## src/rtl/clk_en_pkg.sv

```systemverilog
// clk_en_pkg: shared constants and divisor helpers for the clock-enable generator
package clk_en_pkg;
    localparam int DEF_CNT_W   = 25;
    localparam int DEF_DIV_VAL = 4;
    localparam int FN_W        = 32;

    function automatic logic [FN_W-1:0] clamp_div(input logic [FN_W-1:0] d);
        return (d == '0) ? FN_W'(1) : d;
    endfunction

    function automatic logic [FN_W-1:0] half_hi(input logic [FN_W-1:0] d);
        return FN_W'((33'(d) + 33'd1) >> 1);
    endfunction
endpackage

```

## src/rtl/clk_en_chan.sv

```systemverilog
// clk_en_chan: one clock-enable channel with tick strobe, square wave and shadowed divisor
module clk_en_chan
    import clk_en_pkg::*;
#(
    parameter int CNT_W   = DEF_CNT_W,
    parameter int DEF_DIV = DEF_DIV_VAL
) (
    input  logic             clk,
    input  logic             clr_n,
    input  logic             en,
    input  logic             restart,
    input  logic             wr,
    input  logic [CNT_W-1:0] wdata,
    output logic [CNT_W-1:0] div,
    output logic             tick,
    output logic             sq
);
    logic [CNT_W-1:0] cnt, shadow, wval, nxt;
    logic             pending, last;

    // >= so a held count left above a smaller divisor still wraps on the next edge
    always_comb begin
        wval = CNT_W'(clamp_div(FN_W'(wdata)));
        last = cnt >= div - CNT_W'(1);
        nxt  = last ? '0 : cnt + CNT_W'(1);
    end

    always_ff @(posedge clk) begin
        if (!clr_n) begin
            cnt     <= '0;
            div     <= CNT_W'(DEF_DIV);
            shadow  <= '0;
            pending <= 1'b0;
            tick    <= 1'b0;
            sq      <= 1'b0;
        end else if (restart) begin
            cnt     <= '0;
            tick    <= 1'b0;
            sq      <= en;
            div     <= wr ? wval : pending ? shadow : div;
            pending <= 1'b0;
        end else begin
            if (wr)
                shadow <= wval;
            if (wr && !en) begin
                div     <= wval;
                pending <= 1'b0;
            end else if (pending && (!en || last)) begin
                div     <= shadow;
                pending <= wr;
            end else begin
                pending <= pending | wr;
            end
            if (en) begin
                cnt  <= nxt;
                tick <= last;
                sq   <= nxt < CNT_W'(half_hi(FN_W'(div)));
            end else begin
                tick <= 1'b0;
            end
        end
    end
endmodule

```

## src/rtl/clk_en_gen.sv

```systemverilog
// clk_en_gen: NCH programmable clock-enable channels with write decode and divisor readback
module clk_en_gen
    import clk_en_pkg::*;
#(
    parameter int NCH     = 4,
    parameter int CNT_W   = DEF_CNT_W,
    parameter int DEF_DIV = DEF_DIV_VAL,
    localparam int CH_W   = (NCH > 1) ? $clog2(NCH) : 1
) (
    input  logic             clk,
    input  logic             clr_n,
    input  logic [NCH-1:0]   en,
    input  logic             restart,
    input  logic             cfg_we,
    input  logic [CH_W-1:0]  cfg_ch,
    input  logic [CNT_W-1:0] cfg_div,
    output logic [CNT_W-1:0] rd_div,
    output logic [NCH-1:0]   tick,
    output logic [NCH-1:0]   sq
);
    logic [CNT_W-1:0] divs [NCH];

    for (genvar g = 0; g < NCH; g++) begin : g_ch
        clk_en_chan #(.CNT_W(CNT_W), .DEF_DIV(DEF_DIV)) u_chan (
            .clk     (clk),
            .clr_n   (clr_n),
            .en      (en[g]),
            .restart (restart),
            .wr      (cfg_we && (cfg_ch == CH_W'(g))),
            .wdata   (cfg_div),
            .div     (divs[g]),
            .tick    (tick[g]),
            .sq      (sq[g])
        );
    end

    assign rd_div = (32'(cfg_ch) < NCH) ? divs[cfg_ch] : '0;
endmodule

```

## config.mk

```make
export PLATFORM = asap7
export DESIGN_NAME = clk_en_gen
export DESIGN_NICKNAME = d
export VERILOG_FILES = /design/src/rtl/clk_en_pkg.sv /design/src/rtl/clk_en_chan.sv /design/src/rtl/clk_en_gen.sv
export SDC_FILE = /design/constraint.sdc
export NUM_CORES = 1
export LEC_CHECK = 0
export ABC_AREA = 1
export BUFFER_PORTS_ARGS = -buffer_cell BUFx2_ASAP7_75t_R
export CAP_MARGIN = 10
export CORE_MARGIN = 0.5
export CORE_UTILIZATION = 55
export CORNER = TC
export CTS_CLUSTER_SIZE = 12
export DETAILED_ROUTE_END_ITERATION = 6
export PLACE_DENSITY_LB_ADDON = 0.1
export SYNTH_ARGS = -nofsm -noshare
export SYNTH_HDL_FRONTEND = slang
export SYNTH_SLANG_ARGS = --single-unit
```

## constraint.sdc

```tcl
# times in ps, capacitances in fF
create_clock -name clk -period 610 [get_ports clk]
set_input_delay 61 -clock clk [delete_from_list [all_inputs] [get_ports clk]]
set_output_delay 61 -clock clk [all_outputs]
set_load 5 [all_outputs]
```

==> results.ini, run 1 <==
[grt]
grt_pass1_vias=30000
grt_max_degree=105
grt.overflow.total=0
grt_pass1_wl_mm=16.7
grt_usage=0.153

[power]
p_per_area_nw_per_um2=4090
ir_drop_mv=2.79
p_leak_uw=0.448

[floorplan]
die_h_um=29.6
die-area_um2=874
core_area_um2=808
die_w_um=29.6
start_util=0.555
io_pins=68
row_count=105

[detailed_routing]
drt-m2-wl_mm=4.24
drtPass1Iterations=5
drt_iter0_drc=689
route.m3.wl_mm=5.63
post_drt_wl_per_cell_um=2.68
vias=34000
m4_length_mm=1.19
finalWirelength_mm=11.2
ant_nets=0
vias_per_cell=8.11
drcViolationCount=0

[cells_and_area]
final_layout_size_suffix_gt1_frac=0.270
fillers=4371
utilization=0.584
areaGrowthSynthToFinish_pct=5.22
nets=3966
antenna_cells=0

[timing]
fin_crit_sh=0.998
tightest_slew_ps=263
finClkSkew_ps=12.1
setup_viol=0
hold_violations=0
setup_ws_ps=1.11
min_period_ps=609
relSlewSlack=0.179
fmax_mhz=1640
rsz0062_at_grt=yes
report.final.slew_viol_count=0
whs_ps=4.82
setup-tns-final_ps=0

[yosys]
ys_seq_area_frac=0.203
synth.ff_latch_count=312
synthArstFlopShare=0
synth_ff_type=DFFHQNx1
syn-num-nets=3895
yosysWarnings=1
synth_area_per_cell_um2=0.116
netlist_instances=3860
mappedNetlistArea_um2=449
synth_cell_types=43

[critical_path]
r2r_start=g_ch[3].u_chan.div[11]$_SDFFE_PN0P_
worstSetupStartpointType=flop
required_ps=698
startpoint=g_ch[3].u_chan.div[11]$_SDFFE_PN0P_
crit_arrival_ps=697
ff2ff_setup_slack_ps=1
worstPathCellList=NAND2x1, NOR2x1, NAND3x1, NOR2x1, NAND2x1, NAND2x1, AO21x1, NAND2x1, NOR2x1, NAND2x1, NOR2x1, NAND2x2, BUFx6f, NAND3x1, XOR2x2, NAND2x1, NOR2x1, NAND2x1, NOR2x1, NAND2x1, NAND2x1, AOI21x1
crit_slowest_cell=DFFHQNx1
worst-setup-path-type=flop to flop
cp-end-kind=flop
worstPathMaxFanout=16
crit_end=g_ch[3].u_chan.sq$_SDFFE_PN0P_
r2r_end=g_ch[3].u_chan.sq$_SDFFE_PN0P_
slowest_delay_ps=65
cp_common_cell=NAND2x1
ff2ff_path_depth=22

[min_path]
min_path_type=primary input to flop

[clocking]
clk_pin_slew_ps=13
clock_latency_ps=105
cts_tree=built
cts.htree.levels=1
clock_sinks=312
cts_made_buffers=29
cts_buffer_depth=3
cts_root_buf=BUFx8

[placement]
gp_congestion=0.607
place_hpwl_mm=8.63
port_buffers=67
post-place-ws_ps=2.23

[run]
cap_violations=0

[status]
outcome=completed

==> cells in the mapped netlist, types with 4 or more instances <==
cell type	count	area (um2)
OAI21x1	168	19.6
AO22x1	25	3.28
NAND2x2	20	2.92
NOR2x2	11	1.60
AND3x1	148	12.9
NOR2x1	389	34.0
XOR2x2	285	45.7
XNOR2x2	38	6.09
AND2x2	103	9.01
BUFx6f	7	1.02
AND4x1	17	1.74
INVx1	483	21.1
AOI21x1	274	32.0
AOI221x1	48	9.80
XOR2x1	5	0.875
AOI211x1	13	2.27
INVx2	4	0.233
NAND2x1	482	42.2
OR2x2	25	2.19
BUFx2	194	14.1
OR4x1	6	0.612
OA21x2	179	18.3
BUFx3	15	1.31
NAND3x1	123	19.7
OR3x1	20	1.75
NOR3x1	28	4.49
AO221x1	73	10.6
AO21x1	231	20.2
OA211x2	75	8.75
NAND3x2	7	2.04
DFFHQNx1	312	91.0
AO32x1	25	2.92
AOI22x1	8	1.17
==> worst min-delay path by stage <==
stage | startpoint | to | slack (ps) | depth (start not counted)
global route | cfg_div[14] | g_ch[2].u_chan.shadow[14]$_SDFFE_PN0P_ | 0.2 | 3
floorplan | g_ch[0].u_chan.shadow[16]$_SDFFE_PN0P_ | g_ch[0].u_chan.shadow[16]$_SDFFE_PN0P_ | 60 | 1
CTS | cfg_div[1] | g_ch[2].u_chan.shadow[1]$_SDFFE_PN0P_ | 0.3 | 3
global placement | g_ch[0].u_chan.shadow[19]$_SDFFE_PN0P_ | g_ch[0].u_chan.shadow[19]$_SDFFE_PN0P_ | 63 | 1
finish | cfg_div[1] | g_ch[2].u_chan.shadow[1]$_SDFFE_PN0P_ | 5 | 3
detailed placement | g_ch[1].u_chan.shadow[16]$_SDFFE_PN0P_ | g_ch[1].u_chan.shadow[16]$_SDFFE_PN0P_ | 63 | 1
==> logic make-up after synthesis <==
kind of cell               count (synthesis)  share of synthesized area
and+or+nand+nor                         1386                      0.304
AOI/OAI and AO/OA                       1122                      0.288
buffers and inverters                    707                     0.0860
xor gates and xnor gates                 331                      0.119
DFF                                      312                      0.203
adders and majority gates                  2                   0.000585
==> per-layer routing <==
metal / share of wire / global-route usage
M3: 0.50 / 0.321
M7: 0 / 0
M6: 0 / 0
M5: 0.015 / 0.0142
M4: 0.11 / 0.0313
M2: 0.38 / 0.370
==> state kept, by name (all words and copies together), names as in the netlist <==
name,cells
g_ch.u_chan.cnt,100
g_ch.u_chan.div,100
g_ch.u_chan.shadow,100
g_ch.u_chan.pending,4
g_ch.u_chan.sq,4
g_ch.u_chan.tick,4
==> worst max-delay path: cells and delay by family, from the launching register on <==
kind                   cells  cell delay (ps)
flip-flops                 1               65
buffers and inverters      1               37
XOR/XNOR                   1               34
AND/OR/NAND/NOR           18              396
AO/OA/AOI/OAI              2               48
==> cell usage in the layout (no fill, tap or decap), types with 139 or more instances in the layout <==
cell	count
AOI21x1	274
BUFx3	139
XOR2x2	285
AO21x1	229
NOR2x1	386
OA21x2	179
DFFHQNx1	311
OAI21x1	168
INVx1	481
AND3x1	148
NAND2x1	474
==> through the flow <==
step	area (um2)	instances	power [uW]
floorplan	449	3860	1270
CTS	467	4157	1910
detailed placement	455	4092	1360
finish	472	4193	1930
global route	472	4193	1980
global placement	455	4092	1350
==> area by class of cell <==
| class | instances | area, um2 | share of cell area |
|---|---|---|---|
| multi-input cells | 2842 | 320 | 0.679 |
| flip-flops and latches | 312 | 91.0 | 0.193 |
| repair buffers | 259 | 22.2 | 0.0471 |
| inverters | 487 | 21.4 | 0.0454 |
| clock buffers | 29 | 8.86 | 0.0188 |
| well taps | 263 | 7.67 | 0.0162 |
| clock inverters | 1 | 0.437 | 0.000927 |
==> power by group <==
group	total (uW)	switching, uW	leakage (uW)	internal (uW)
Clock	563	251	0.0144	312
Combinational	696	426	0.365	269
Sequential	672	27.4	0.0692	645
Total	1930	705	0.448	1230
==> what timing repair did <==
action | CTS | global route
setup buffers | 0 | 35
setup endpoints to repair | 0 | 66
hold endpoints to repair | 56 | 0
hold buffers | 35 | 0
gates resized for setup | 0 | 20
(Power assumes the default switching activity.)
==> run 2: changes to the inputs <==
CORE_UTILIZATION = 52   (was 55)
PLACE_DENSITY = 0.7   (was not set)
PLACE_DENSITY_LB_ADDON = not set   (was 0.1)
SYNTH_HIERARCHICAL = 1   (was not set)
SYNTH_MINIMUM_KEEP_SIZE = 0   (was not set)
==> run 2 against run 1 <==
  * Sequential power is essentially flat
  * Critical path type unchanged
  * Non-clock buffer count shrank 64
  * Routed wire length shrank 5.8%
  * Core utilization shrank 4.5 points
==> results.ini, run 2 <==
[floorplan]
row_count=111  ; was 105
die_w_um=31.2  ; was 29.6 um
start_util=0.526  ; was 0.555
core_area_um2=903  ; was 808 um2
io_pins=68  ; unchanged
die-area_um2=975  ; was 874 um2
die_h_um=31.2  ; was 29.6 um

[detailed_routing]
vias=33800  ; was 34000
vias_per_cell=7.94  ; was 8.11
drcViolationCount=0  ; unchanged
drt_iter0_drc=688  ; was 689
drtPass1Iterations=5  ; unchanged
post_drt_wl_per_cell_um=2.48  ; was 2.68 um
finalWirelength_mm=10.6  ; was 11.2 mm
ant_nets=0  ; unchanged

[yosys]
ys_seq_area_frac=0.192  ; was 0.203
synth_cell_types=45  ; was 43
synth_compound_area_frac=0.280  ; was 0.288
synth_top_cell_area_share=0.192  ; was 0.203
synth-simple-area-share=0.323  ; was 0.304
synth.ff_latch_count=312  ; unchanged
syn-num-nets=4022  ; was 3895
synthTopCellsByArea=DFFHQNx1 19%, XOR2x2 9.1%, NOR2x1 8.6%, NAND2x1 7.2%, AOI21x1 6.9%  ; was DFFHQNx1 20%, XOR2x2 10%, NAND2x1 9.4%, NOR2x1 7.6%, AOI21x1 7.1%
synthAdderAreaFrac=0.000829  ; was 0.000585
mappedNetlistArea_um2=475  ; was 449 um2
yosys.area.top_type=DFFHQNx1  ; unchanged
yosys.cell_count.top_type=INVx1  ; unchanged
synth_ff_type=DFFHQNx1  ; unchanged
netlist_instances=3987  ; was 3860
synth_common_cells=501 x INVx1, 465 x NOR2x1, 393 x NAND2x1  ; was 483 x INVx1, 482 x NAND2x1, 389 x NOR2x1
synth_xor_xnor_area_share=0.109  ; was 0.119
synth_area_per_cell_um2=0.119  ; was 0.116 um2
synthArstFlopShare=0  ; unchanged
synth_comb_area_leader=simple AND/OR/NAND/NOR gates  ; unchanged
yosysWarnings=36  ; was 1

[clocking]
clock_latency_ps=104  ; was 105 ps
cts.htree.levels=1  ; unchanged
cts_tree=built  ; unchanged
clock_sinks=312  ; unchanged
cts_made_buffers=29  ; unchanged
cts_root_buf=BUFx8  ; unchanged
cts_buffer_depth=3  ; unchanged
clk_pin_slew_ps=14  ; was 13 ps

[cells_and_area]
final_cell_mix=493 x INVx1, 464 x NOR2x1, 394 x NAND2x1, 310 x DFFHQNx1, 282 x AOI21x1  ; was 481 x INVx1, 474 x NAND2x1, 386 x NOR2x1, 311 x DFFHQNx1, 285 x XOR2x2
final_layout_size_suffix_gt1_frac=0.236  ; was 0.270
post-route-cell-area_um2=487  ; was 472 um2
nets=4019  ; was 3966
antenna_cells=0  ; unchanged
fillers=4897  ; was 4371
areaGrowthSynthToFinish_pct=2.51  ; was 5.22%
stdcell_count=4261  ; was 4193
layout_commonest_cell=INVx1  ; unchanged
largestRegisters=g_ch.u_chan/cnt (100), g_ch.u_chan/div (100), g_ch.u_chan/shadow (100)  ; was g_ch.u_chan.cnt (100), g_ch.u_chan.div (100), g_ch.u_chan.shadow (100)

[grt]
grt_max_degree=80  ; was 105
grt_pass1_wl_mm=16.1  ; was 16.7 mm
grt.overflow.total=0  ; unchanged
grt_pass1_vias=29800  ; was 30000
grt_usage=0.129  ; was 0.153

[timing]
fmax_mhz=1690  ; was 1640 MHz
fin_crit_sh=0.968  ; was 0.998
tightest_slew_ps=255  ; was 263 ps
relSlewSlack=0.202  ; was 0.179
min_period_ps=590  ; was 609 ps
hold_violations=0  ; unchanged
rsz0062_at_grt=yes  ; unchanged
finClkSkew_ps=11.7  ; was 12.1 ps
report.final.slew_viol_count=0  ; unchanged
setup_viol=0  ; unchanged
whs_ps=8.78  ; was 4.82 ps

[power]
p_total_uw=1800  ; was 1930 uW
ir_drop_mv=2.71  ; was 2.79 mV
p_per_area_nw_per_um2=3700  ; was 4090 nW/um2
p_leak_uw=0.450  ; was 0.448 uW

[critical_path]
startpoint=g_ch[1].u_chan/div[1]$_SDFFE_PN0P_  ; was g_ch[3].u_chan.div[11]$_SDFFE_PN0P_
worst-setup-path-type=flop to flop  ; unchanged
worstSetupStartpointType=flop  ; unchanged
worstPathMaxFanout=18  ; was 16
crit_arrival_ps=677  ; was 697 ps
ff2ff_path_depth=21  ; was 22
r2r_start=g_ch[1].u_chan/div[1]$_SDFFE_PN0P_  ; was g_ch[3].u_chan.div[11]$_SDFFE_PN0P_
required_ps=696  ; was 698 ps
cp-end-kind=flop  ; unchanged

[placement]
place_hpwl_mm=8.15  ; was 8.63 mm
place_area_um2=474  ; was 455 um2
port_buffers=67  ; unchanged
dp_cells=4199  ; was 4092
gp_congestion=0.606  ; was 0.607

[status]
outcome=completed  ; unchanged

[min_path]
hp-start=en[0]  ; was cfg_div[1]
min_path_type=primary input to flop  ; unchanged
worstHoldPathCells=4  ; was 3

[run]
cap_violations=0  ; unchanged

run 2: cell types whose count changed in the layout (fill, tap and decap cells not counted), sizes merged, moves of 48 or more:
cell and delta:
AOI221 +48, OA211 -67, OA21 -119, NOR2 +101
NAND2 -56, AND2 +74, AO32 +71, BUF -64
run 2: final cells by class:
cell class              count  area [um2]  share of cell area
clock buffers              29        8.86              0.0182
clock inverters             1       0.146            0.000300
inverters                 514        22.9              0.0470
multi-input cells        2932         338               0.695
flip-flops and latches    312        91.0               0.187
well taps                 278        8.11              0.0167
repair buffers            195        17.3              0.0356
run 2: worst max-delay path: stages (launching register included):
cell and delay, ps:
DFFHQNx1 61, NAND2x2 28, NOR2x2 31, NAND2x2 31, NOR2x1 32, NAND3x2 34, NOR2x1 18, NAND2x1 22
AOI21x1 15, OAI21x1 27, NOR3x1 31, OAI21x1 13, BUFx8 40, NAND3x1 25, XOR2x2 34, NAND2x1 14
NOR2x1 16, NAND2x1 22, NOR2x1 21, NAND2x1 18, NAND2x1 12, AOI21x1 13
run 2: layer usage:
metal  global-route usage  up-vias  routed length (um)
M1                      -    13300                   -
M2                  0.318    18800                4130
M3                  0.269     1608                5340
M4                 0.0148      168                 854
M5                 0.0205        0                 246
M6                      0        0                   0
M7                      0        -                   0
run 2: final timing paths:
check	to	slack, ps
worst max register to register	g_ch[1].u_chan/sq$_SDFFE_PN0P_	20
worst min-delay path	g_ch[0].u_chan/sq$_SDFFE_PN0P_	9
worst max-delay path	g_ch[1].u_chan/sq$_SDFFE_PN0P_	20
worst min register to register	g_ch[2].u_chan/shadow[4]$_SDFFE_PN0P_	65
run 2: where the power goes:
group	switching, uW	total [uW]	internal [uW]
clock	241	550	310
sequential	30.3	673	643
combinational	357	576	219
run 2: cell families (layout without fill, tap and decap cells):
logic type	Yosys count	after routing
DFF	312	312
AOI/OAI and AO/OA	1110	1110
and+or+nand+nor	1498	1499
xor gates and xnor gates	320	320
buffers and inverters	744	739
adders and majority gates	3	3
run 2: stage by stage:
step                TNS (ps)  setup WS, ps  utilization
global placement           0         0.505        0.525
CTS                        0          3.91        0.536
detailed placement     -6.92         -6.92        0.525
global route           -6.22         -6.22        0.539
floorplan                  0          41.6            -
finish                     0          19.6        0.539
run 2: repair_timing:
| item | in CTS | in global routing |
|---|---|---|
| resized for setup | 0 | 6 |
| endpoints found under the setup margin | 1 | 8 |
| hold buffers | 1 | 0 |
| hold endpoints to repair | 1 | 0 |
| pin swaps | 1 | 10 |
| cloned | 0 | 1 |
| setup buffers | 4 | 26 |
==> run 3: changes to the inputs <==
==> constraint.sdc (replaced) <==
# times in ps, capacitances in fF
create_clock -name clk -period 610 [get_ports clk]
set_input_delay 91.5 -clock clk [delete_from_list [all_inputs] [get_ports clk]]
set_output_delay 91.5 -clock clk [all_outputs]
set_load 5 [all_outputs]
==> run 3 against run 2 <==
  * First-iteration DRC count decreased by 17%
  * Sequential power hardly changed
  * Non-clock buffer count up 2
  * Sequential share of layout area is essentially flat
  * Critical path depth is the same
  * Combinational power about the same
  * Flip-flop and latch count stayed put
  * Via count is 0.93% lower
  * Total power is 0.46% lower
  * Critical path type unchanged
  * Largest cell class unchanged
==> results.ini, run 3 (synthesis results as in run 2) <==
[status]
outcome=completed  ; unchanged

[critical_path]
cp_common_cell=NAND2x1  ; unchanged
worstPathMaxFanout=18  ; unchanged
worst-setup-path-type=flop to flop  ; unchanged
worstPathCellList=NAND2x2, NOR2x2, NAND2x2, NOR2x1, NAND3x1, NOR2x1, NAND2x1, AOI21x1, OAI21x1, NOR2x1, AOI21x1, BUFx6f, NAND2x2, OR3x1, NAND2x1, NOR2x1, NAND2x1, OAI21x1, NAND2x1, NAND2x1, AOI21x1  ; was NAND2x2, NOR2x2, NAND2x2, NOR2x1, NAND3x2, NOR2x1, NAND2x1, AOI21x1, OAI21x1, NOR3x1, OAI21x1, BUFx8, NAND3x1, XOR2x2, NAND2x1, NOR2x1, NAND2x1, NOR2x1, NAND2x1, NAND2x1, AOI21x1
slowest_delay_ps=60  ; was 61 ps
r2r_start=g_ch[1].u_chan/div[0]$_SDFFE_PN0P_  ; was g_ch[1].u_chan/div[1]$_SDFFE_PN0P_
r2r_end=g_ch[1].u_chan/sq$_SDFFE_PN0P_  ; unchanged
crit_arrival_ps=672  ; was 677 ps
crit_slowest_cell=DFFHQNx1  ; unchanged
required_ps=693  ; was 696 ps
worstSetupStartpointType=flop  ; unchanged
ff2ff_path_depth=21  ; unchanged
path_delay_family=simple AND/OR/NAND/NOR gates  ; unchanged
path_buf_inv=1  ; unchanged
cp-end-kind=flop  ; unchanged
ff2ff_setup_slack_ps=22  ; was 20 ps

[min_path]
min_to=g_ch[3].u_chan/sq$_SDFFE_PN0P_  ; was g_ch[0].u_chan/sq$_SDFFE_PN0P_
min_path_type=primary input to flop  ; unchanged
hp-start=en[3]  ; was en[0]
worstHoldPathCells=4  ; unchanged

[power]
p_switching_uw=621  ; was 628 uW
p_total_uw=1790  ; was 1800 uW
seq_power_share=0.376  ; was 0.374
swShare=0.347  ; was 0.349
ir_drop_mv=2.42  ; was 2.71 mV
clkPwrFrac=0.303  ; was 0.306
p_int_uw=1170  ; about the same
p_per_area_nw_per_um2=3680  ; was 3700 nW/um2
comb_power_share=0.321  ; was 0.320
p_leak_uw=0.449  ; was 0.450 uW

[clocking]
clock_latency_ps=102  ; was 104 ps
clock_sinks=312  ; unchanged
cts_buffer_depth=3  ; unchanged
cts_tree=built  ; unchanged
cts.htree.levels=1  ; unchanged
cts_made_buffers=29  ; unchanged
cts_root_buf=BUFx8  ; unchanged
clk_pin_slew_ps=14  ; about the same

[cells_and_area]
areaGrowthSynthToFinish_pct=2.47  ; was 2.51%
utilization=0.539  ; about the same
nets=4020  ; was 4019
largestRegisters=g_ch.u_chan/cnt (100), g_ch.u_chan/div (100), g_ch.u_chan/shadow (100)  ; unchanged
final_layout_size_suffix_gt1_frac=0.236  ; unchanged
antenna_cells=0  ; unchanged
layout_commonest_cell=INVx1  ; unchanged
final_cell_mix=493 x INVx1, 464 x NOR2x1, 393 x NAND2x1, 310 x DFFHQNx1, 282 x AOI21x1  ; was 493 x INVx1, 464 x NOR2x1, 394 x NAND2x1, 310 x DFFHQNx1, 282 x AOI21x1

[detailed_routing]
vias_per_cell=7.87  ; was 7.94
drt_iter0_drc=569  ; was 688
post_drt_wl_per_cell_um=2.49  ; was 2.48 um
drtPass1Iterations=4  ; was 5
vias=33500  ; was 33800
ant_nets=0  ; unchanged
finalWirelength_mm=10.6  ; about the same
drcViolationCount=0  ; unchanged

[timing]
tightest_slew_ps=232  ; was 255 ps
fmax_mhz=1700  ; was 1690 MHz
relSlewSlack=0.276  ; was 0.202
rsz0062_at_grt=yes  ; unchanged
fin_crit_sh=0.964  ; was 0.968
hold_violations=0  ; unchanged
finClkSkew_ps=10.6  ; was 11.7 ps
setup_viol=0  ; unchanged
setup_ws_ps=21.8  ; was 19.6 ps
min_period_ps=588  ; was 590 ps
report.final.slew_viol_count=0  ; unchanged

[placement]
port_buffers=67  ; unchanged
gp_congestion=0.592  ; was 0.606
place_hpwl_mm=8.23  ; was 8.15 mm
post-place-ws_ps=6.28  ; was -6.92 ps

[floorplan]
row_count=111  ; unchanged
io_pins=68  ; unchanged
start_util=0.526  ; unchanged
die_h_um=31.2  ; unchanged
die-area_um2=975  ; unchanged
die_w_um=31.2  ; unchanged
core_area_um2=903  ; unchanged

[grt]
grt_pass1_vias=30000  ; was 29800
grt_usage=0.129  ; about the same
grt_max_degree=63  ; was 80
grt_pass1_wl_mm=16.1  ; about the same
grt.overflow.total=0  ; unchanged

[run]
cap_violations=0  ; unchanged

[run 3: per-stage QoR]
stage	setup TNS, ps	hold WS [ps]	cells	area [um2]
2_1_floorplan	0	61.9	3987	475
3_3_place_gp	0	64.4	4203	475
3_5_place_dp	0	64.3	4203	475
4_1_cts	0	36.8	4232	484
5_1_grt	-2.87	35.8	4261	487
6_report	0	38.9	4261	487
[run 3: worst max path at each step]
| stage | slack, ps | cells after the start | from | to |
|---|---|---|---|---|
| global placement | 12 | 21 | g_ch[0].u_chan/div[0]$_SDFFE_PN0P_ | g_ch[0].u_chan/sq$_SDFFE_PN0P_ |
| finish | 22 | 21 | g_ch[1].u_chan/div[0]$_SDFFE_PN0P_ | g_ch[1].u_chan/sq$_SDFFE_PN0P_ |
| global route | -3 | 21 | g_ch[1].u_chan/div[0]$_SDFFE_PN0P_ | g_ch[1].u_chan/sq$_SDFFE_PN0P_ |
| detailed placement | 6 | 21 | g_ch[1].u_chan/div[1]$_SDFFE_PN0P_ | g_ch[1].u_chan/sq$_SDFFE_PN0P_ |
| CTS | 6 | 21 | g_ch[1].u_chan/div[0]$_SDFFE_PN0P_ | g_ch[1].u_chan/sq$_SDFFE_PN0P_ |
| floorplan | 42 | 24 | g_ch[3].u_chan/div[8]$_SDFFE_PN0P_ | g_ch[3].u_chan/sq$_SDFFE_PN0P_ |
[run 3: tightest hold or removal path, stage by stage]
cell and delay [ps]:
BUFx2 23, AO21x1 22, NAND2x1 10, AOI21x1 8
[run 3: area by class of cell]
type	instances	area, um2
fillers	4825	416
multi-input cells	2931	338
flip-flops and latches	312	91.0
inverters	514	22.9
repair buffers	197	17.5
clock buffers	29	8.86
well taps	278	8.11
[run 3: what timing repair did]
item | CTS | global route
resized for setup | 0 | 4
setup endpoints to repair | 0 | 4
hold buffers | 0 | 0
setup buffers | 0 | 29
[run 3: metal layers]
layer	up-vias	track usage	routed length, um
M2	18600	0.308	4050
M7	-	0.000114	0
M3	1523	0.271	5370
M5	0	0.0240	288
M4	160	0.0196	903
M6	0	0	0
M1	13300	-	-
[run 3: power groups by stage]
stage	Clock, uW	Sequential, uW	Combinational (uW)
after floorplan	0	680	509
after global placement	0	688	565
after detailed placement	0	689	568
after CTS	546	673	569
after global routing	566	673	601
final	543	672	576
